This design was run with a modified .lib file in place of the original IHP SG13G2 PDK's. Gate delays, capacitances and power were changed (see the excerpt below), so these are not the results of the original IHP SG13G2. The PDK's .lef, .gds and wire RC files are unchanged.

$ cat config.mk
export PLATFORM = ihp-sg13g2
export DESIGN_NAME = instr_prefetch_queue
export DESIGN_NICKNAME = d
export VERILOG_FILES = /design/src/rtl/instr_prefetch_queue.sv
export SDC_FILE = /design/constraint.sdc
export NUM_CORES = 1
export LEC_CHECK = 0
export ABC_AREA = 1
export BUFFER_PORTS_ARGS = -buffer_cell sg13g2_buf_2
export CAP_MARGIN = 15
export CORE_MARGIN = 35
export CORE_UTILIZATION = 57
export DETAILED_ROUTE_END_ITERATION = 10
export LIB_FILES = /design/modified/sg13g2_stdcell_typ_1p20V_25C.lib
export PLACE_DENSITY = 0.82
export SLEW_MARGIN = 0
export SYNTH_ARGS = -nofsm -noshare
export SYNTH_HDL_FRONTEND = slang
export SYNTH_SLANG_ARGS = --single-unit
$ cat constraint.sdc
create_clock -name clk -period 2.2 [get_ports clk]
set_clock_uncertainty 0.05 [all_clocks]
set_input_delay 0.44 -clock clk [delete_from_list [all_inputs] [get_ports clk]]
set_output_delay 0.44 -clock clk [all_outputs]
set_load 0.005 [all_outputs]
$ cat src/rtl/instr_prefetch_queue.sv
// instr_prefetch_queue: reads instruction words from ROM ahead of execution and presents two-word commands.
// Optional build macro IPQ_STATS_EN adds saturating redirect/stall statistics outputs.
module instr_prefetch_queue #(
  parameter int DATA_W = 14,
  parameter int ADDR_W = 12,
  parameter int DEPTH  = 4
) (
  input  logic              clk,
  input  logic              reset,
  input  logic              fetch_en,
  output logic              rom_rd,
  output logic [ADDR_W-1:0] rom_addr,
  input  logic [DATA_W-1:0] rom_data,
  output logic              cmd_valid,
  input  logic              cmd_ready,
  output logic [DATA_W-1:0] cmd_word0,
  output logic [DATA_W-1:0] cmd_word1,
  output logic [ADDR_W-1:0] cmd_addr,
  input  logic              redir_en,
  input  logic [ADDR_W-1:0] redir_addr
`ifdef IPQ_STATS_EN
  ,
  output logic [15:0]       stat_redir,
  output logic [15:0]       stat_stall
`endif
);
  localparam int PTR_W = $clog2(DEPTH);
  localparam int CNT_W = $clog2(DEPTH + 1);

  typedef enum logic [1:0] {ST_IDLE, ST_FETCH, ST_FLUSH} state_e;

  state_e              state_q, state_d;
  logic [ADDR_W-1:0]   pc_q, pc_d;
  logic [CNT_W-1:0]    count_q, count_d;
  logic [PTR_W-1:0]    head_q, head_d, tail_q, tail_d;
  logic                inflight_q, inflight_d;
  logic [ADDR_W-1:0]   infl_addr_q, infl_addr_d;

  logic [DATA_W-1:0]   data_mem [DEPTH];
  logic [ADDR_W-1:0]   addr_mem [DEPTH];

  logic                pop, push;
  logic [CNT_W:0]      cnt_eff, occupancy, cnt_next;
  logic [PTR_W-1:0]    head_p1;

  // NOTE: every signal written here gets a default first so no latch can be inferred.
  always_comb begin
    state_d = state_q;
    case (state_q)
      ST_IDLE:  if (fetch_en) state_d = ST_FETCH;
      ST_FETCH: if (!fetch_en) state_d = ST_IDLE;
      ST_FLUSH: state_d = fetch_en ? ST_FETCH : ST_IDLE;
      default:  state_d = ST_IDLE;
    endcase
    if (redir_en) state_d = ST_FLUSH;

    cmd_valid = (count_q >= CNT_W'(2)) && (state_q != ST_FLUSH);
    pop       = cmd_valid && cmd_ready && !redir_en;
    push      = inflight_q && !redir_en;

    // Space is reserved for the word already in flight, crediting a pop happening this cycle.
    cnt_eff   = pop ? ({1'b0, count_q} - (CNT_W+1)'(2)) : {1'b0, count_q};
    occupancy = cnt_eff + {{CNT_W{1'b0}}, inflight_q};
    rom_rd    = (state_q == ST_FETCH) && !redir_en && (occupancy < (CNT_W+1)'(DEPTH));
    rom_addr  = pc_q;

    cnt_next    = cnt_eff + {{CNT_W{1'b0}}, push};
    count_d     = cnt_next[CNT_W-1:0];
    head_d      = pop  ? head_q + PTR_W'(2) : head_q;
    tail_d      = push ? tail_q + PTR_W'(1) : tail_q;
    pc_d        = rom_rd ? pc_q + ADDR_W'(1) : pc_q;
    inflight_d  = rom_rd;
    infl_addr_d = pc_q;

    if (redir_en) begin
      count_d    = '0;
      head_d     = '0;
      tail_d     = '0;
      pc_d       = redir_addr;
      inflight_d = 1'b0;
    end
  end

  // NOTE: sequential state uses non-blocking assignments so all registers update from pre-edge values.
  always_ff @(posedge clk) begin
    if (reset) begin
      state_q     <= ST_IDLE;
      pc_q        <= '0;
      count_q     <= '0;
      head_q      <= '0;
      tail_q      <= '0;
      inflight_q  <= 1'b0;
      infl_addr_q <= '0;
    end else begin
      state_q     <= state_d;
      pc_q        <= pc_d;
      count_q     <= count_d;
      head_q      <= head_d;
      tail_q      <= tail_d;
      inflight_q  <= inflight_d;
      infl_addr_q <= infl_addr_d;
    end
  end

  // NOTE: queue storage is not reset; occupancy is tracked by count_q and outputs are masked when invalid.
  always_ff @(posedge clk) begin
    if (push) begin
      data_mem[tail_q] <= rom_data;
      addr_mem[tail_q] <= infl_addr_q;
    end
  end

  assign head_p1   = head_q + PTR_W'(1);
  assign cmd_word0 = cmd_valid ? data_mem[head_q]  : '0;
  assign cmd_word1 = cmd_valid ? data_mem[head_p1] : '0;
  assign cmd_addr  = cmd_valid ? addr_mem[head_q]  : '0;

`ifdef IPQ_STATS_EN
  logic [15:0] stat_redir_q, stat_stall_q;

  always_ff @(posedge clk) begin
    if (reset) begin
      stat_redir_q <= '0;
      stat_stall_q <= '0;
    end else begin
      if (redir_en && (stat_redir_q != 16'hFFFF)) stat_redir_q <= stat_redir_q + 16'd1;
      if (cmd_ready && !cmd_valid && (stat_stall_q != 16'hFFFF)) stat_stall_q <= stat_stall_q + 16'd1;
    end
  end

  assign stat_redir = stat_redir_q;
  assign stat_stall = stat_stall_q;
`endif
endmodule
$ cat ihp-sg13g2_excerpts/config.mk
# Some lines of ihp-sg13g2/config.mk
# The design's config.mk overrides what is set with ?=.
export DONT_USE_CELLS += \
sg13g2_lgcp_1 \
sg13g2_sighold \
sg13g2_slgcp_1 \
sg13g2_dfrbp_2
export IO_PLACER_V ?= Metal2
export IO_PLACER_H ?= Metal3
export CORE_MARGIN ?= 17.5
export PLACE_DENSITY ?= 0.65
export MIN_ROUTING_LAYER    ?= Metal2
export MAX_ROUTING_LAYER    ?= Metal5
$ cat ihp-sg13g2_excerpts/tech.lef
# Some lines of ihp-sg13g2/lef/sg13g2_tech.lef
LAYER Metal1
  TYPE ROUTING ;
  DIRECTION HORIZONTAL ;
  PITCH 0.42 ;
  WIDTH 0.16 ;
END Metal1
LAYER Metal2
  TYPE ROUTING ;
  DIRECTION VERTICAL ;
  PITCH 0.48 ;
  WIDTH 0.20 ;
END Metal2
LAYER Metal3
  TYPE ROUTING ;
  DIRECTION HORIZONTAL ;
  PITCH 0.42 ;
  WIDTH 0.20 ;
END Metal3
LAYER Metal4
  TYPE ROUTING ;
  DIRECTION VERTICAL ;
  PITCH 0.48 ;
  WIDTH 0.20 ;
END Metal4
LAYER Metal5
  TYPE ROUTING ;
  DIRECTION HORIZONTAL ;
  PITCH 0.42 ;
  WIDTH 0.20 ;
END Metal5
# Some lines of ihp-sg13g2/lef/sg13g2_stdcell.lef
SITE CoreSite
  CLASS CORE ;
  SIZE 0.48 BY 3.78 ;
END CoreSite
$ cat ihp-sg13g2_excerpts/setRC.tcl
# Some lines of ihp-sg13g2/setRC.tcl
# kohm/um and pF/um, for estimates until the routed wires are extracted.
set_layer_rc -layer Metal2 -resistance 2.53519E-03 -capacitance 1.69121E-04
set_layer_rc -layer Metal3 -resistance 1.54329E-03 -capacitance 1.82832E-04
set_layer_rc -layer Metal4 -resistance 6.31424E-04 -capacitance 1.66454E-04
set_layer_rc -layer Metal5 -resistance 6.84051E-04 -capacitance 8.57431E-05
set_wire_rc -signal -resistance 2.07259E-03 -capacitance 1.73072E-04
set_wire_rc -clock -resistance 2.48603E-03 -capacitance 1.44812E-04
$ cat ihp-sg13g2_excerpts/modified/cells.lib
/* Modified .lib (not the original IHP SG13G2 values) */
/* Excerpt of the modified library that the flow read. Cells: for some kinds of gate, the type with
   the most instances after synthesis of the first run. Some cells of the worst setup path after
   layout of the first run are included. Some of that path's arcs have their delay table, with only
   the index points near the path's slews and loads. Of an arc's conditions, only those that set its
   delay on the path are kept. Further tables are examples, with their first few index points only.
   Everything else is left out. */
/* /design/modified/sg13g2_stdcell_typ_1p20V_25C.lib (modified) */
library (sg13g2_stdcell_typ_1p20V_25C) {
  delay_model : table_lookup;
  capacitive_load_unit (1,pf);
  leakage_power_unit : "1pW";
  time_unit : "1ns";
  voltage_unit : "1V";
  nom_voltage : 1.2;
  power_lut_template (POWER_7x7ds1) {
    variable_1 : input_transition_time;
    variable_2 : total_output_net_capacitance;
  }
  lu_table_template (TIMING_DELAY_7x7ds1) {
    variable_1 : input_net_transition;
    variable_2 : total_output_net_capacitance;
  }
  power_lut_template (passive_POWER_7x1ds1) {
    variable_1 : input_transition_time;
  }
  cell (sg13g2_a21oi_1) {
    area : 9.072;
    cell_leakage_power : 80.1339;
    pin (Y) {
      direction : "output";
      function : "!((A1*A2)+B1)";
      internal_power () {
        related_pin : "B1";
        rise_power (POWER_7x7ds1) {
          index_1 ("0.0186, 0.0966, 0.174");
          index_2 ("0.001, 0.0234, 0.039");
          values ( \
            "0.00438751, 0.00526291, 0.00518216", \
            "0.00427122, 0.00477602, 0.00486999", \
            "0.0045725, 0.00462625, 0.00474267" \
          );
        }
      }
    }
    pin (A1) {
      direction : "input";
      capacitance : 0.00337559;
      rise_capacitance : 0.00334423;
      fall_capacitance : 0.00340695;
    }
    pin (A2) {
      direction : "input";
      capacitance : 0.00341543;
      rise_capacitance : 0.00346732;
      fall_capacitance : 0.00336354;
    }
    pin (B1) {
      direction : "input";
      capacitance : 0.00322368;
      rise_capacitance : 0.00330266;
      fall_capacitance : 0.00314472;
    }
  }
  cell (sg13g2_a22oi_1) {
    area : 10.8486;
    pin (Y) {
      direction : "output";
      function : "!((A1*A2)+(B1*B2))";
      timing () {
        related_pin : "B2";
        timing_sense : negative_unate;
        timing_type : combinational;
        when : "(A1 * !A2)";
        cell_fall (TIMING_DELAY_7x7ds1) {
          index_1 ("0.0186, 0.0966, 0.174");
          index_2 ("0.001, 0.0234");
          values ( \
            "0.025606, 0.0950959", \
            "0.0442892, 0.12611", \
            "0.0548923, 0.15283" \
          );
        }
      }
    }
    pin (A1) {
      direction : "input";
      capacitance : 0.00347604;
      rise_capacitance : 0.00345024;
      fall_capacitance : 0.00350185;
    }
    pin (A2) {
      direction : "input";
      capacitance : 0.00346717;
      rise_capacitance : 0.00352471;
      fall_capacitance : 0.00340965;
    }
    pin (B1) {
      direction : "input";
      capacitance : 0.00340241;
      rise_capacitance : 0.00355606;
      fall_capacitance : 0.00324878;
    }
    pin (B2) {
      direction : "input";
      capacitance : 0.00337724;
      rise_capacitance : 0.00344824;
      fall_capacitance : 0.00330624;
    }
  }
  cell (sg13g2_and2_1) {
    area : 9.072;
    cell_leakage_power : 70.1811;
    pin (X) {
      direction : "output";
      function : "(A*B)";
      timing () {
        related_pin : "A";
        timing_sense : positive_unate;
        timing_type : combinational;
        cell_rise (TIMING_DELAY_7x7ds1) {
          index_1 ("0.0186, 0.0966, 0.174");
          index_2 ("0.001, 0.0234");
          values ( \
            "0.0543639, 0.110767", \
            "0.0807595, 0.137961", \
            "0.098081, 0.15596" \
          );
        }
      }
    }
    pin (A) {
      direction : "input";
      capacitance : 0.0029748;
      rise_capacitance : 0.00297691;
      fall_capacitance : 0.00297267;
    }
    pin (B) {
      direction : "input";
      capacitance : 0.00296726;
      rise_capacitance : 0.00302971;
      fall_capacitance : 0.00290481;
    }
  }
  cell (sg13g2_buf_1) {
    area : 7.2576;
    cell_leakage_power : 94.8726;
    pin (X) {
      direction : "output";
      function : "A";
      timing () {
        related_pin : "A";
        timing_sense : positive_unate;
        timing_type : combinational;
        cell_rise (TIMING_DELAY_7x7ds1) {
          index_1 ("0.0186, 0.0966, 0.174, 0.3294");
          index_2 ("0.0234, 0.039, 0.0648");
          values ( \
            "0.111856, 0.154124, 0.223894", \
            "0.144751, 0.187089, 0.256749", \
            "0.165656, 0.207913, 0.277691", \
            "0.196623, 0.2388, 0.308263" \
          );
        }
      }
    }
    pin (A) {
      direction : "input";
      capacitance : 0.00208232;
      rise_capacitance : 0.00210931;
      fall_capacitance : 0.00205533;
    }
  }
  cell (sg13g2_dfrbpq_1) {
    area : 48.9888;
    cell_leakage_power : 311.415;
    pin (Q) {
      direction : "output";
      function : "IQ";
      timing () {
        related_pin : "CLK";
        timing_sense : non_unate;
        timing_type : rising_edge;
        cell_fall (TIMING_DELAY_7x7ds1) {
          index_1 ("0.0186, 0.0966");
          index_2 ("0.001, 0.0234");
          values ( \
            "0.114171, 0.154747", \
            "0.142002, 0.182671" \
          );
        }
      }
    }
    pin (CLK) {
      direction : "input";
      capacitance : 0.00238192;
      rise_capacitance : 0.00255364;
      fall_capacitance : 0.00218159;
      internal_power () {
        rise_power (passive_POWER_7x1ds1) {
          index_1 ("0.0186, 0.0966, 0.174");
          values ( \
            "0.0208785, 0.0201483, 0.0201982" \
          );
        }
      }
    }
    pin (D) {
      direction : "input";
      capacitance : 0.00122087;
      rise_capacitance : 0.0012122;
      fall_capacitance : 0.00122956;
    }
    pin (RESET_B) {
      direction : "input";
      capacitance : 0.00437453;
      rise_capacitance : 0.00438307;
      fall_capacitance : 0.00436741;
    }
    ff (IQ,IQN) {
      clear : "RESET_B'";
      clocked_on : "CLK";
      next_state : "D";
    }
  }
  cell (sg13g2_inv_1) {
    area : 5.4432;
    cell_leakage_power : 34.0217;
    pin (Y) {
      direction : "output";
      function : "!(A)";
    }
    pin (A) {
      direction : "input";
      capacitance : 0.0026954;
      rise_capacitance : 0.00274405;
      fall_capacitance : 0.00264677;
    }
  }
  cell (sg13g2_inv_4) {
    area : 10.8864;
    pin (Y) {
      direction : "output";
      function : "!(A)";
      timing () {
        related_pin : "A";
        timing_sense : negative_unate;
        timing_type : combinational;
        cell_rise (TIMING_DELAY_7x7ds1) {
          index_1 ("0.0186, 0.0966, 0.174, 0.3294");
          index_2 ("0.001, 0.0936");
          values ( \
            "0.0213888, 0.108044", \
            "0.0397645, 0.162335", \
            "0.0486028, 0.205235", \
            "0.0588218, 0.271607" \
          );
        }
      }
    }
    pin (A) {
      direction : "input";
      capacitance : 0.0105478;
      rise_capacitance : 0.010737;
      fall_capacitance : 0.0103586;
    }
  }
  cell (sg13g2_mux2_1) {
    area : 18.144;
    cell_leakage_power : 113.316;
    pin (X) {
      direction : "output";
      function : "(!S*A0)+(S*A1)";
      timing () {
        related_pin : "A0";
        timing_sense : positive_unate;
        timing_type : combinational;
        cell_rise (TIMING_DELAY_7x7ds1) {
          index_1 ("0.0186, 0.0966");
          index_2 ("0.001, 0.0234");
          values ( \
            "0.0909821, 0.172309", \
            "0.13188, 0.213591" \
          );
        }
      }
    }
    pin (A0) {
      direction : "input";
      capacitance : 0.00297519;
      rise_capacitance : 0.00302062;
      fall_capacitance : 0.00292975;
    }
    pin (A1) {
      direction : "input";
      capacitance : 0.00308653;
      rise_capacitance : 0.00313178;
      fall_capacitance : 0.00304128;
    }
    pin (S) {
      direction : "input";
      capacitance : 0.00540383;
      rise_capacitance : 0.00545335;
      fall_capacitance : 0.00535431;
    }
  }
  cell (sg13g2_nand2_1) {
    area : 7.2576;
    cell_leakage_power : 45.4975;
    pin (Y) {
      direction : "output";
      function : "!(A*B)";
      timing () {
        related_pin : "A";
        timing_sense : negative_unate;
        timing_type : combinational;
        cell_rise (TIMING_DELAY_7x7ds1) {
          index_1 ("0.0186, 0.0966");
          index_2 ("0.001, 0.0234");
          values ( \
            "0.029079, 0.111181", \
            "0.0559432, 0.165777" \
          );
        }
      }
    }
    pin (A) {
      direction : "input";
      capacitance : 0.00303023;
      rise_capacitance : 0.00307402;
      fall_capacitance : 0.00298643;
    }
    pin (B) {
      direction : "input";
      capacitance : 0.00312703;
      rise_capacitance : 0.00325083;
      fall_capacitance : 0.00300321;
    }
  }
  cell (sg13g2_nor2_1) {
    area : 7.2576;
    cell_leakage_power : 62.1926;
    pin (Y) {
      direction : "output";
      function : "!(A+B)";
      timing () {
        related_pin : "B";
        timing_sense : negative_unate;
        timing_type : combinational;
        cell_fall (TIMING_DELAY_7x7ds1) {
          index_1 ("0.0186, 0.0966, 0.174, 0.3294");
          index_2 ("0.001, 0.0234");
          values ( \
            "0.0177703, 0.0597299", \
            "0.0349892, 0.0970226", \
            "0.0441803, 0.124867", \
            "0.0557841, 0.166503" \
          );
        }
      }
      internal_power () {
        related_pin : "B";
        rise_power (POWER_7x7ds1) {
          index_1 ("0.0186, 0.0966");
          index_2 ("0.001, 0.0234, 0.039");
          values ( \
            "0.00289849, 0.00344062, 0.00344388", \
            "0.00279025, 0.00311195, 0.00315804" \
          );
        }
      }
    }
    pin (A) {
      direction : "input";
      capacitance : 0.00288865;
      rise_capacitance : 0.00286157;
      fall_capacitance : 0.00291572;
    }
    pin (B) {
      direction : "input";
      capacitance : 0.00277311;
      rise_capacitance : 0.00284313;
      fall_capacitance : 0.00270307;
    }
  }
  cell (sg13g2_o21ai_1) {
    area : 9.072;
    cell_leakage_power : 68.3856;
    pin (Y) {
      direction : "output";
      function : "!((A1+A2)*B1)";
      timing () {
        related_pin : "A1";
        timing_sense : negative_unate;
        timing_type : combinational;
        cell_rise (TIMING_DELAY_7x7ds1) {
          index_1 ("0.0186, 0.0966, 0.174");
          index_2 ("0.001, 0.0234");
          values ( \
            "0.0748625, 0.250462", \
            "0.10679, 0.286756", \
            "0.12755, 0.317817" \
          );
        }
      }
    }
    pin (A1) {
      direction : "input";
      capacitance : 0.0032704;
      rise_capacitance : 0.00336025;
      fall_capacitance : 0.00318055;
    }
    pin (A2) {
      direction : "input";
      capacitance : 0.00324038;
      rise_capacitance : 0.00342171;
      fall_capacitance : 0.00305905;
    }
    pin (B1) {
      direction : "input";
      capacitance : 0.00311334;
      rise_capacitance : 0.00320063;
      fall_capacitance : 0.00302605;
    }
  }
  cell (sg13g2_tiehi) {
    area : 7.2576;
    cell_leakage_power : 55.1628;
    pin (L_HI) {
      direction : "output";
      function : "1";
    }
  }
  cell (sg13g2_xnor2_1) {
    area : 14.5152;
    cell_leakage_power : 118.808;
    pin (Y) {
      direction : "output";
      function : "!(A^B)";
      timing () {
        related_pin : "A";
        timing_sense : non_unate;
        timing_type : combinational;
        cell_rise (TIMING_DELAY_7x7ds1) {
          index_1 ("0.0186, 0.0966, 0.174");
          index_2 ("0.001, 0.0234, 0.039");
          values ( \
            "0.0527642, 0.180823, 0.268057", \
            "0.0794797, 0.212026, 0.299613", \
            "0.0960758, 0.238976, 0.32732" \
          );
        }
      }
    }
    pin (A) {
      direction : "input";
      capacitance : 0.00584666;
      rise_capacitance : 0.00588118;
      fall_capacitance : 0.00581214;
    }
    pin (B) {
      direction : "input";
      capacitance : 0.00529184;
      rise_capacitance : 0.00531399;
      fall_capacitance : 0.00526969;
    }
  }
}
The following results are with the modified .lib, not the original.
Word level (Yosys, flattened, before mapping)
Memory sizes are Yosys's and may differ from the RTL's. A register that Yosys moved wholly into a read port is not among the register bits.
Index checks and enable logic that the tools add are counted.

storage, ports and cells
  memories = 2
  bits in writable memories = 104
  output and inout bits = 54
  register bits after elaboration = 34

memory list
  name      depth  bits a word  rd ports  clocked after Yosys merged registers in  write ports  RTL line  RTL
  data_mem  4      14           2         1                                        1            39        logic [DATA_W-1:0] data_mem [DEPTH];
  addr_mem  4      12           1         1                                        1            40        logic [ADDR_W-1:0] addr_mem [DEPTH];

cells by class
  mux-type cells = 17
  $add $sub $neg = 7
  eq/ne operators = 7
  magnitude comparators = 2
  reductions and logical operators = 12

operators with widths
  operator                 number
  $mux W12                 3
  $mux W14                 2
  $mux W2                  7
  $add A12 B1 Y12 const B  1
  $logic_and A1 B1 Y1      6
  $ne A2 B2 Y1 const B     3
  $ne A3 B3 Y1 const B     2
  $pmux W2 S3              1
  $add A2 B1 Y2 const B    2
  $add A4 B1 Y4            1
  $lt A4 B3 Y1 const B     1
  $mux W4                  1
  $reduce_and A2 Y1        2
  $sub A3 B2 Y4 const B    1
  $add A3 B1 Y3            1
  $ge A3 B2 Y1 const B     1
  $mux W1                  3
  $add A2 B2 Y2 const B    1
  $eq A2 B1 Y1 const B     1
  $eq A2 B2 Y1 const B     1
  $logic_not A2 Y1         1
  $reduce_bool A2 Y1       1
  $reduce_or A2 Y1         1
  $logic_not A1 Y1         1

Longest topological paths before layout
Gate-level depths: netlist of the first run.

  depth in word-level cells = 10
  gate-level depth with buffers = 12
  mapped depth without buffers = 12

Worst setup path after synthesis of the first run
OpenSTA, ideal clock, no wires.

  path type = in2out
  start = in redir_en
  end = out rom_rd
  slack = 690 ps
  path buffers = 0
  required time = 1,710 ps
  cell stages on the path = 8
  data arrival time = 1,020 ps
  cells stage by stage = inv_4 > nand2_2 > inv_1 > a21oi_1 > nor3_1 > nor2_2 > nand2_2 > inv_4

on the way
  word-level cells in the longest chain between the ends = 6
  elaborated cells between the ends (all ways) = 7
  those cells by class = 1 x add/sub; 1 x order compare; 1 x mux; 4 x reduce/logical

RTL lines
  element                RTL line  RTL
  from (decl)            19        input logic redir_en,
  $logic_not A1 Y1 *     58, 64
  $logic_and A1 B1 Y1    58        pop = cmd_valid && cmd_ready && !redir_en;
  $mux W4                62        cnt_eff = pop ? ({1'b0, count_q} - (CNT_W+1)'(2)) : {1'b0, count_q};
  $add A4 B1 Y4          63        occupancy = cnt_eff + {{CNT_W{1'b0}}, inflight_q};
  $lt A4 B3 Y1           64        rom_rd = (state_q == ST_FETCH) && !redir_en && (occupancy < (CNT_W+1)'(DEPTH));
  $logic_and A1 B1 Y1 *  64
  to (decl)              11        output logic rom_rd,

Every way passes the cells marked *; elsewhere a longest branch is shown, timed or not.

Worst setup path in the final report of the first run
  start = reg count_q[1]
  end = out cmd_addr[5]

on the way
  word-level cells in the longest chain between the ends = 3

RTL lines
  element                 RTL line  RTL
  from (decl)             34        logic [CNT_W-1:0] count_q, count_d;
  from (signal assigned)  97        count_q <= count_d;
  $ge A3 B2 Y1            57        cmd_valid = (count_q >= CNT_W'(2)) && (state_q != ST_FLUSH);
  $logic_and A1 B1 Y1     57
  $mux W12                116       assign cmd_addr = cmd_valid ? addr_mem[head_q] : '0;
  to (decl)               18        output logic [ADDR_W-1:0] cmd_addr,

No other way between the ends.

Use of the excerpt's cells after synthesis of the first run
instances and area
  cell              number  total area (um2)
  nor2_1            151     1,095.9
  a21oi_1           122     1,106.8
  dfrbpq_1          114     5,584.7
  inv_1             60      326.6
  nand2_1           38      275.8
  buf_1             28      203.2
  mux2_1            12      217.7
  a22oi_1           9       97.6
  xnor2_1           5       72.6
  inv_4             4       43.5
  o21ai_1           4       36.3
  and2_1            1       9.1
  tiehi             1       7.3
  other types (11)  48      484.4
  all cells         597     9,561.5

Slew, load and delay along the final worst setup path of the first run
Extracted parasitics: loads include the wires, and delays are computed at the effective capacitance, not at the whole load.

launch
  path type = reg2out
  clock arrival at the launching flip-flop = 0.3944 ns

arcs
  cell      pins    transitions  wire delay to the input (ns)  slew at the input (ns)  fanout  load capacitance (pF)  cell delay (ns)
  dfrbpq_1  CLK->Q  rise->fall   0.0000                        0.0332                  2       0.0188                 0.1516
  inv_4     A->Y    fall->rise   0.0001                        0.0485                  3       0.0146                 0.0432
  a22oi_1   B2->Y   rise->fall   0.0000                        0.0344                  3       0.0207                 0.0926
  inv_4     A->Y    fall->rise   0.0002                        0.1035                  3       0.0163                 0.0613
  buf_1     A->X    rise->rise   0.0000                        0.0479                  8       0.0448                 0.1812
  buf_1     A->X    rise->rise   0.0011                        0.1817                  8       0.0534                 0.2472
  buf_1     A->X    rise->rise   0.0023                        0.2157                  7       0.0293                 0.1898
  nor2_1    B->Y    rise->fall   0.0002                        0.1225                  1       0.0044                 0.0484
  buf_2     A->X    fall->fall   0.0000                        0.0319                  1       0.0115                 0.0789

at the end point
  data arrival time = 1.4930 ns
  required time = 1.7100 ns
  slack = 0.2170 ns

The following results are with the modified .lib, not the original.
==> impl_results.md, run 1 <==
- Status: finished with violations
- Failing checks: fanout limit
- Max stage delay on crit path: 250 ps
- Die W: 200 um
- Total gr overflow: 0
- Sequential power share: 0.715
- Mux contribution to synthesized area: 0.0228
- Fin cells: 868
- Gr usage total: 0.0661
- DRC viols: 0
- Maximum clock frequency: 504 MHz
- Total Wirelength: 19,500 um
- Switching pwr: 759 uW
- Metal4 Wirelength: 782 um
- Drt initial violations: 214
- Antenna violations before repair: 0
- Clock power frac: 0.250
- WL Metal2: 10,300 um
- H-tree Lvls: 5
- Setup violations, final: 0
- Area share of xor/xnor cells in the synthesized design: 0.00759
- Worst Path Class, Setup: flip-flop to output port
- First-pass GRT wire length: 30,100 um
- P_leak: 264 nW
- Least-Margin Pin Slew: 240 ps
- CP dominant cell by count: buf_1
- Post-route ant nets: 0
- Slew Limit Fails: 0
- Uppermost routed layer: Metal4
- Sink Count: 114
- Setup bufs post-CTS: 0
- CTS Hold Bufs: 0
- Tcrit/Tclk final: 0.901
- Top cells by area, synth: dfrbpq_1 58%, a21oi_1 12%, nor2_1 11%, inv_1 3.4%, nand2_1 2.9%
- RSZ-0062 raised after global routing: no
- Simple logic cell fraction of the synthesized area: 0.184
- Post-synth top area cell: dfrbpq_1
- Largest family of logic cells by synthesized area: simple AND/OR/NAND/NOR gates
- Post-Syn Area: 9560 um2
- CP Cell Sequence: inv_4 -> a22oi_1 -> inv_4 -> buf_1 -> buf_1 -> buf_1 -> nor2_1 -> buf_2
- Power Density: 636 nW/um2
- Final TNS setup: 0 ps
- IO Count: 85
- RD Place Congestion: 0.535
- Layout cell share with drive strength beyond 1: 0.192
- Setup WS pre-CTS: 367 ps
- Worst VDD drop: 0.00569 V
- Final net count: 887
- Largest fanout on the critical path: 8
- Drt first pass iters: 7
- Synth Warn #: 1
- Sequential share of the synthesized area: 0.584
- Crit path DAT: 1490 ps
- Clk Latency, worst-skew pair: 390 ps
- Placed cell count: 805
- Vias in the first global route: 4,627
- Total of max-cap violations: 0
- Largest net degree at the start of global routing: 17
- CP max-delay cell: buf_1
- Clk slew on worst S/H paths: 30 ps
- Max-fanout violation count: 1
- Initial core utilization: 0.594
- Critical path startpoint category: flip-flop
- Cell Rows: 33
- CP top delay family: buffers and inverters
- DR vias/cell: 5.32
- Min Tclk post-route: 1980 ps
- WHS: 120 ps
- Routed wl Metal3: 8390 um
- Synth top area share: 0.584
- Worst path bufs/invs: 6
- # resized after CTS: 0
- Wirelength per Cell: 22.5 um
- Routed vias: 4,621
- Distinct cells, synth: 24
- HPWL after DPL: 15,400 um
- I/O Buffers: 84
- PnR worst setup slack: 217 ps
- Slew headroom: 0.904
- Die area: 39,800 um2
- Worst EP required: 1710 ps
- Die height: 200 um
- FF+latch count, synth: 114
- CTS tree: built
- Core area: 16,100 um2
- Mapped Avg Cell Area: 16.0 um2
- Clock Tree Root: buf_4
- Cell count after synthesis: 597
- Layout area overhead: 27.6%
- Num CTS Buffers: 49
- Internal cell power: 7.00 mW
- Sw Share: 0.0979
- N_diodes: 0
- Final Hold Viols: 0
- Max clock buf depth: 3
- Tap cells: 0
- Compound-cell area share of the yosys netlist: 0.133
- Logic pwr share: 0.036
- Min-delay worst type: input pin to flip-flop
- Crit end category: output port
-- worst reg2reg max path: cells and delay by family (launching register included) --
kind,cells,stage delay (ps)
flops,1,160
simple gates,3,340
buf+inv,2,260
compound gates,4,400
-- layout make-up --
type                            count  area (um2)
Multi-Input combinational cell    381        3320
Timing Repair Buffer              129        1090
Clock buffer                       63         983
Inverter                           67         392
Tie cell                          114         827
Sequential cell                   114        5580
Fill cell                         724        3900
-- cells in the mapped netlist, drive strengths merged --
library cell,count
xnor2,5
nor4,3
nand3,2
o21ai,4
buf,34
a21oi,122
dfrbpq,114
nor3,14
inv,67
tiehi,1
a22oi,9
nor2b,11
and2,1
nand2,42
a221oi,2
mux2,12
nor2,154
-- worst paths after layout --
path	slack, ps	end	depth (start not counted)	startpoint
worst max-delay path	220	cmd_addr[5]	8	count_q[1]$_SDFF_PP0_
worst min-delay path	120	state_q[1]$_SDFFE_PP0P_	2	reset
worst max register to register	900	rom_addr[0]$_SDFFE_PP0P_	9	count_q[1]$_SDFF_PP0_
worst min register to register	170	state_q[0]$_SDFFE_PP0P_	1	state_q[0]$_SDFFE_PP0P_
-- layer usage --
metal   GRT usage  vias to the layer above
Metal2      0.171                     2068
Metal4   0.000442                        0
Metal1          -                     2429
Metal3      0.100                      124
Metal5          0                        -
-- logic make-up after synthesis --
family	count (synthesis)
xor gates and xnor gates	5
and+or+nand+nor	227
AOI/OAI and AO/OA	137
muxes	12
DFF	114
other	1
buffers and inverters	101
-- state kept, by name, summed over array words and instances, names as in the netlist, named ones only --
register,cells
data_mem,56
addr_mem,24
count_q,3
head_q,1
infl_addr_q,12
state_q,2
rom_addr,12
tail_q,2
inflight_q,1
-- layout by cell type, fill, tap and decap left out --
cell type,Yosys,layout
a22oi_1,9,9
inv_2,3,3
nor2_2,3,3
buf_8,0,16
nor3_2,2,2
nand2_1,38,38
xnor2_1,5,5
o21ai_1,4,4
nor4_1,2,2
mux2_1,12,12
nor2b_1,11,11
and2_1,1,1
nor3_1,12,12
buf_1,28,42
buf_2,6,101
dfrbpq_1,114,114
buf_4,0,33
a21oi_1,122,122
nand2_2,4,4
inv_1,60,60
a221oi_1,2,2
tiehi,1,114
nand3_1,2,2
nor2_1,151,151
inv_4,4,4
nor4_2,1,1
-- power by group through the flow --
stage	clock (mW)	combinational, mW	sequential, mW
after floorplan	0	0.193	5.58
after global placement	0	0.255	5.59
after detailed placement	0	0.272	5.59
after CTS	1.95	0.272	5.54
after global routing	2.07	0.308	5.54
final	1.94	0.276	5.54
-- metrics by stage --
stage | power [mW] | area, um2 | utilization
after floorplan | 5.78 | 10400 | -
after global placement | 5.84 | 11200 | 0.697
after detailed placement | 5.86 | 11200 | 0.697
final | 7.75 | 12200 | 0.758
after global routing | 7.93 | 12200 | 0.758
after CTS | 7.77 | 12200 | 0.758
(Power assumes the default switching activity.)
==> run 2: changes to the inputs <==
REMOVE_ABC_BUFFERS = 1   (was unset)
The following results are with the modified .lib, not the original.
==> run 2 against run 1 <==
  * The flow still finishes with violations (fanout limit)
  * Flip-flop and latch count did not move
  * Setup slack got worse by 37 ps
  * Fmax fell by 1.8%
  * Utilization about the same
  * Cell area about the same
  * Final cell count rose by 0.12%
  * Count of clock-buffer cells in the layout unchanged
  * Wire length is 1.2% lower
  * Non-clock buffer count increased by 1
  * Critical endpoint is now rom_rd
  * Largest power group unchanged
  * Highest routed layer unchanged
==> impl_results.md, run 2 (synthesis gave the netlist of run 1 again) <==
- Status: finished with violations (unchanged)
- Failing checks: fanout limit (unchanged)
- Switching pwr: 756 uW (was 759 uW)
- Crit end category: output port (unchanged)
- Final Hold Viols: 0 (unchanged)
- Max stage delay on crit path: 150 ps (was 250 ps)
- FF-to-FF path depth: 13 (was 9)
- CP Cell Sequence: inv_4 -> a22oi_1 -> inv_4 -> buf_2 -> nor2_2 -> a21oi_1 -> nor2_2 -> nand2_2 -> inv_4 -> buf_2 (was inv_4 -> a22oi_1 -> inv_4 -> buf_1 -> buf_1 -> buf_1 -> nor2_1 -> buf_2)
- Die height: 200 um (unchanged)
- Post-route ant nets: 0 (unchanged)
- Internal cell power: 7.00 mW (about the same)
- WL Metal2: 11,100 um (was 10,300 um)
- FILL cells: 733 (was 724)
- CTS tree: built (unchanged)
- Min-delay worst type: input pin to flip-flop (unchanged)
- Drt first pass iters: 4 (was 7)
- Total Wirelength: 19,300 um (was 19,500 um)
- Layout area overhead: 27.7% (was 27.6%)
- CP max-delay cell: dfrbpq_1 (was buf_1)
- Sink Count: 114 (unchanged)
- Slew headroom: 0.891 (was 0.904)
- Cell Rows: 33 (unchanged)
- Commonest non-fill, non-tap cell in the layout: nor2_1 (unchanged)
- Metal4 Wirelength: 494 um (was 782 um)
- Max clock buf depth: 3 (unchanged)
- RSZ-0062 raised after global routing: no (unchanged)
- CP dominant cell by count: inv_4 (was buf_1)
- WHS: 143 ps (was 120 ps)
- IO Count: 85 (unchanged)
- Logic pwr share: 0.035 (was 0.036)
- Slew Limit Fails: 0 (unchanged)
- Worst path bufs/invs: 5 (was 6)
- Gr usage total: 0.0663 (was 0.0661)
- Placement Cell Area: 11,200 um2 (about the same)
- Layout cell share with drive strength beyond 1: 0.192 (about the same)
- N_diodes: 0 (unchanged)
- Total gr overflow: 0 (unchanged)
- Worst Path Class, Setup: flip-flop to output port (unchanged)
- Largest fanout on the critical path: 8 (unchanged)
- Sw Share: 0.0976 (was 0.0979)
- H-tree Lvls: 5 (unchanged)
- HPWL after DPL: 15,100 um (was 15,400 um)
- Final net count: 888 (was 887)
- Clk slew on worst S/H paths: 30 ps (about the same)
- Min Tclk post-route: 2020 ps (was 1980 ps)
- DRC viols: 0 (unchanged)
- Sequential power share: 0.715 (about the same)
- Largest regs: data_mem (56), addr_mem (24) (unchanged)
- Reg2reg setup slack: 740 ps (was 900 ps)
- CTS Hold Bufs: 0 (unchanged)
- Initial core utilization: 0.594 (unchanged)
- Wirelength per Cell: 22.2 um (was 22.5 um)
- I/O Buffers: 84 (unchanged)
- Core area: 16,100 um2 (unchanged)
- R2r endpoint: rom_addr[11]$_SDFFE_PP0P_ (was rom_addr[0]$_SDFFE_PP0P_)
- Finished Core Util: 0.758 (about the same)
- Clock Tree Root: buf_4 (unchanged)
- Worst EP required: 1710 ps (about the same)
- Clock power frac: 0.250 (about the same)
- PnR worst setup slack: 180 ps (was 217 ps)
- Max FFs per register: 56 (unchanged)
- Overall Power: 7.75 mW (about the same)
- First-pass GRT wire length: 30,600 um (was 30,100 um)
- Crit path DAT: 1530 ps (was 1490 ps)
- Worst VDD drop: 0.00944 V (was 0.00569 V)
- DR vias/cell: 5.23 (was 5.32)
- Setup WS pre-CTS: 348 ps (was 367 ps)
- Setup violations, final: 0 (unchanged)
- Tap cells: 0 (unchanged)
- Critical path startpoint category: flip-flop (unchanged)
- RD Place Congestion: 0.511 (was 0.535)
- Routed wl Metal3: 7670 um (was 8390 um)
- Largest reg by FF count: data_mem (unchanged)
- Critical path depth in cells: 10 (was 8)
- Routed vias: 4,541 (was 4,621)
- CP top delay family: buffers and inverters (unchanged)
- P_leak: 261 nW (was 264 nW)
- Least-Margin Pin Slew: 274 ps (was 240 ps)
- Largest net degree at the start of global routing: 17 (unchanged)
- Total of max-cap violations: 0 (unchanged)
- Commonest non-fill, non-tap cells in the layout: 151 x nor2_1, 122 x a21oi_1, 114 x dfrbpq_1, 114 x tiehi, 101 x buf_2 (unchanged)
- Power Density: 635 nW/um2 (was 636 nW/um2)
- Vias in the first global route: 4,726 (was 4,627)
- Worst hold path cell count: 2 (unchanged)
- Final instance area: 12,200 um2 (about the same)
- Tcrit/Tclk final: 0.918 (was 0.901)
- Max-fanout violation count: 1 (unchanged)
- Die area: 39,800 um2 (unchanged)
- Maximum clock frequency: 495 MHz (was 504 MHz)
- Worst reg2reg path startpoint: count_q[1]$_SDFF_PP0_ (unchanged)
- Antenna violations before repair: 0 (unchanged)
- End of the critical path: rom_rd (was cmd_addr[5])
- Num CTS Buffers: 49 (unchanged)
- Die W: 200 um (unchanged)
- Clk Latency, worst-skew pair: 390 ps (about the same)
- Drt initial violations: 257 (was 214)
- CP startpoint: count_q[1]$_SDFF_PP0_ (unchanged)
[run 2: cell types whose count changed in the layout (fill, tap and decap cells not counted), sizes merged]
cell	before	now
buf	192	193
[run 2: power by group through the flow]
stage	clock network, mW	logic [mW]	registers (mW)
global placement	0	0.253	5.59
CTS	1.96	0.265	5.54
finish	1.94	0.268	5.54
floorplan	0	0.187	5.58
global route	2.08	0.303	5.54
detailed placement	0	0.263	5.59
[run 2: timing repair]
item / 4_1_cts / 5_1_grt
resized for setup: 0 / 0
endpoints found under the setup margin: 0 / 1
setup buffers: 0 / 2
[run 2: how the worst min path moves through the flow]
stage / to / startpoint
2_1_floorplan: state_q[0]$_SDFFE_PP0P_ / state_q[1]$_SDFFE_PP0P_
3_3_place_gp: state_q[0]$_SDFFE_PP0P_ / state_q[0]$_SDFFE_PP0P_
3_5_place_dp: state_q[0]$_SDFFE_PP0P_ / state_q[0]$_SDFFE_PP0P_
4_1_cts: state_q[1]$_SDFFE_PP0P_ / reset
5_1_grt: state_q[1]$_SDFFE_PP0P_ / reset
6_report: state_q[1]$_SDFFE_PP0P_ / reset
[run 2: routing by layer]
metal,GRT usage,vias to the layer above,share of wire
Metal5,0,-,0
Metal4,0,0,0.026
Metal3,0.0966,87,0.40
Metal2,0.177,2028,0.58
Metal1,-,2426,-
[run 2: per-stage QoR]
stage	instances	TNS, ps
floorplan	676	-2610
global placement	804	0
detailed placement	804	0
CTS	867	0
global route	869	0
finish	869	0
[run 2: final cells by class]
cell class	instances	area, um2	share of cell area
clock buffers	63	983	0.0805
inverters	67	392	0.0321
multi-input cells	381	3320	0.272
flip-flops and latches	114	5580	0.457
tie cells	114	827	0.0678
repair buffers	130	1100	0.0902
==> run 3: changes to the inputs <==
PLACE_DENSITY = 0.93   (was 0.82)
The following results are with the modified .lib, not the original.
==> run 3 against run 2 <==
  * Sequential power hardly changed
  * Sequential share of layout area is 0.095 points higher
  * The run still ends with fanout limit unresolved
  * Fmax is 4.6% higher
  * Critical endpoint unchanged
==> impl_results.md, run 3 (synthesis gave the netlist of run 1 again) <==
- Min Tclk post-route: 1930 ps (was 2020 ps)
- Logic pwr share: 0.036 (was 0.035)
- Final Hold Viols: 0 (unchanged)
- Clk Latency, worst-skew pair: 400 ps (was 390 ps)
- Crit end category: output port (unchanged)
- Routed vias: 4,940 (was 4,541)
- Clock power frac: 0.252 (was 0.250)
- Worst EP required: 1710 ps (about the same)
- Crit path DAT: 1440 ps (was 1530 ps)
- Num CTS Buffers: 49 (unchanged)
- Switching pwr: 788 uW (was 756 uW)
- Status: finished with violations (unchanged)
- Max stage delay on crit path: 170 ps (was 150 ps)
- Antenna violations before repair: 0 (unchanged)
- DRC viols: 0 (unchanged)
- DR vias/cell: 5.70 (was 5.23)
- Worst path bufs/invs: 4 (was 5)
- CP top delay family: buffers and inverters (unchanged)
- Commonest non-fill, non-tap cells in the layout: 151 x nor2_1, 122 x a21oi_1, 114 x dfrbpq_1, 114 x tiehi, 99 x buf_2 (was 151 x nor2_1, 122 x a21oi_1, 114 x dfrbpq_1, 114 x tiehi, 101 x buf_2)
- RSZ-0062 raised after global routing: no (unchanged)
- CP max-delay cell: nand2_2 (was dfrbpq_1)
- Metal4 Wirelength: 1450 um (was 494 um)
- CP Cell Sequence: inv_2 -> a22oi_1 -> inv_4 -> nor2_2 -> a21oi_1 -> nor2_2 -> nand2_2 -> inv_4 -> buf_2 (was inv_4 -> a22oi_1 -> inv_4 -> buf_2 -> nor2_2 -> a21oi_1 -> nor2_2 -> nand2_2 -> inv_4 -> buf_2)
- Die height: 200 um (unchanged)
- FILL cells: 633 (was 733)
- H-tree Lvls: 5 (unchanged)
- Total gr overflow: 0 (unchanged)
- Critical path startpoint category: flip-flop (unchanged)
- # resized after CTS: 0 (unchanged)
- Layout area overhead: 27.4% (was 27.7%)
- I/O Buffers: 84 (unchanged)
- Drt first pass iters: 5 (was 4)
- Setup violations, final: 0 (unchanged)
- Overall Power: 7.78 mW (was 7.75 mW)
- Setup bufs post-CTS: 0 (unchanged)
- Clk slew on worst S/H paths: 40 ps (was 30 ps)
- Routed wl Metal3: 8280 um (was 7670 um)
- Sw Share: 0.101 (was 0.0976)
- CTS tree: built (unchanged)
- Max clock buf depth: 3 (unchanged)
- Total Wirelength: 22,500 um (was 19,300 um)
- Largest regs: data_mem (56), addr_mem (24) (unchanged)
- Layout cell share with drive strength beyond 1: 0.191 (was 0.192)
- First-pass GRT wire length: 34,700 um (was 30,600 um)
- Tcrit/Tclk final: 0.878 (was 0.918)
- RD Place Congestion: 0.501 (was 0.511)
- Die W: 200 um (unchanged)
- N_diodes: 0 (unchanged)
- Worst Path Class, Setup: flip-flop to output port (unchanged)
- Internal cell power: 7.00 mW (about the same)
- Largest fanout on the critical path: 8 (unchanged)
- Post-route ant nets: 0 (unchanged)
- Tap cells: 0 (unchanged)
- Wirelength per Cell: 25.9 um (was 22.2 um)
- Cell Rows: 33 (unchanged)
- Sink Count: 114 (unchanged)
- IO Count: 85 (unchanged)
- Maximum clock frequency: 518 MHz (was 495 MHz)
- Min-delay worst type: input pin to flip-flop (unchanged)
- Least-Margin Pin Slew: 429 ps (was 274 ps)
- P_leak: 279 nW (was 261 nW)
- Failing checks: fanout limit (unchanged)
- Vias in the first global route: 4,876 (was 4,726)
- CTS Hold Bufs: 0 (unchanged)
- WL Metal2: 12,700 um (was 11,100 um)
- Core area: 16,100 um2 (unchanged)
- Power Density: 639 nW/um2 (was 635 nW/um2)
- Clock Tree Root: buf_4 (unchanged)
- Worst VDD drop: 0.00496 V (was 0.00944 V)
- Placement Cell Area: 11,200 um2 (about the same)
- Uppermost routed layer: Metal5 (was Metal4)
- Total of max-cap violations: 0 (unchanged)
- HPWL after DPL: 15,700 um (was 15,100 um)
- Die area: 39,800 um2 (unchanged)
- Largest net degree at the start of global routing: 17 (unchanged)
- Sequential power share: 0.712 (was 0.715)
- Final net count: 885 (was 888)
- Largest reg by FF count: data_mem (unchanged)
- Max FFs per register: 56 (unchanged)
- Final instance area: 12,200 um2 (about the same)
- Max-fanout violation count: 1 (unchanged)
- Gr usage total: 0.0762 (was 0.0663)
- Initial core utilization: 0.594 (unchanged)
- Slew Limit Fails: 0 (unchanged)
- Commonest non-fill, non-tap cell in the layout: nor2_1 (unchanged)
- Slew headroom: 0.829 (was 0.891)
- Drt initial violations: 439 (was 257)
==> run 3: tightest hold or removal path: stages <==
cell and delay (ps):
buf_2 50, nor2_1 30, a21oi_1 30
==> run 3: path summary, 6_finish.rpt <==
kind | start | end | slack, ps | cells past startpoint
worst min register to register | state_q[0]$_SDFFE_PP0P_ | state_q[0]$_SDFFE_PP0P_ | 170 | 1
worst max-delay path | count_q[2]$_SDFF_PP0_ | rom_rd | 270 | 9
worst max register to register | inflight_q$_SDFF_PP0_ | addr_mem[0][1]$_DFFE_PP_ | 820 | 8
worst min-delay path | rom_data[7] | data_mem[0][7]$_DFFE_PP_ | 150 | 3
==> run 3: area by class of cell <==
class,count,area (um2),area share
Sequential cell,114,5580,0.458
Multi-Input combinational cell,381,3320,0.273
Timing Repair Buffer,127,1080,0.0883
Clock buffer,63,983,0.0807
Tie cell,114,827,0.0679
Inverter,67,392,0.0322
==> run 3: power by group through the flow <==
| stage | registers (mW) | logic, mW | clock network (mW) |
|---|---|---|---|
| floorplan | 5.58 | 0.187 | 0 |
| global placement | 5.59 | 0.249 | 0 |
| detailed placement | 5.59 | 0.264 | 0 |
| CTS | 5.54 | 0.275 | 1.95 |
| global route | 5.54 | 0.316 | 2.07 |
| finish | 5.54 | 0.283 | 1.96 |
==> run 3: through the flow <==
step | utilization | setup WS (ps) | instances | setup TNS, ps | hold WS (ps)
3_3_place_gp | 0.695 | 437 | 803 | 0 | 148
5_1_grt | 0.756 | 149 | 866 | 0 | 126
4_1_cts | 0.756 | 266 | 866 | 0 | 139
6_report | 0.756 | 268 | 866 | 0 | 149
3_5_place_dp | 0.695 | 356 | 803 | 0 | 161
2_1_floorplan | - | -70.4 | 676 | -2610 | 139
==> run 3: metal layers <==
layer   global-route usage  up-vias
Metal1                   -     2424
Metal2               0.210     2292
Metal3              0.0997      220
Metal4             0.00763        4
Metal5                   0        -
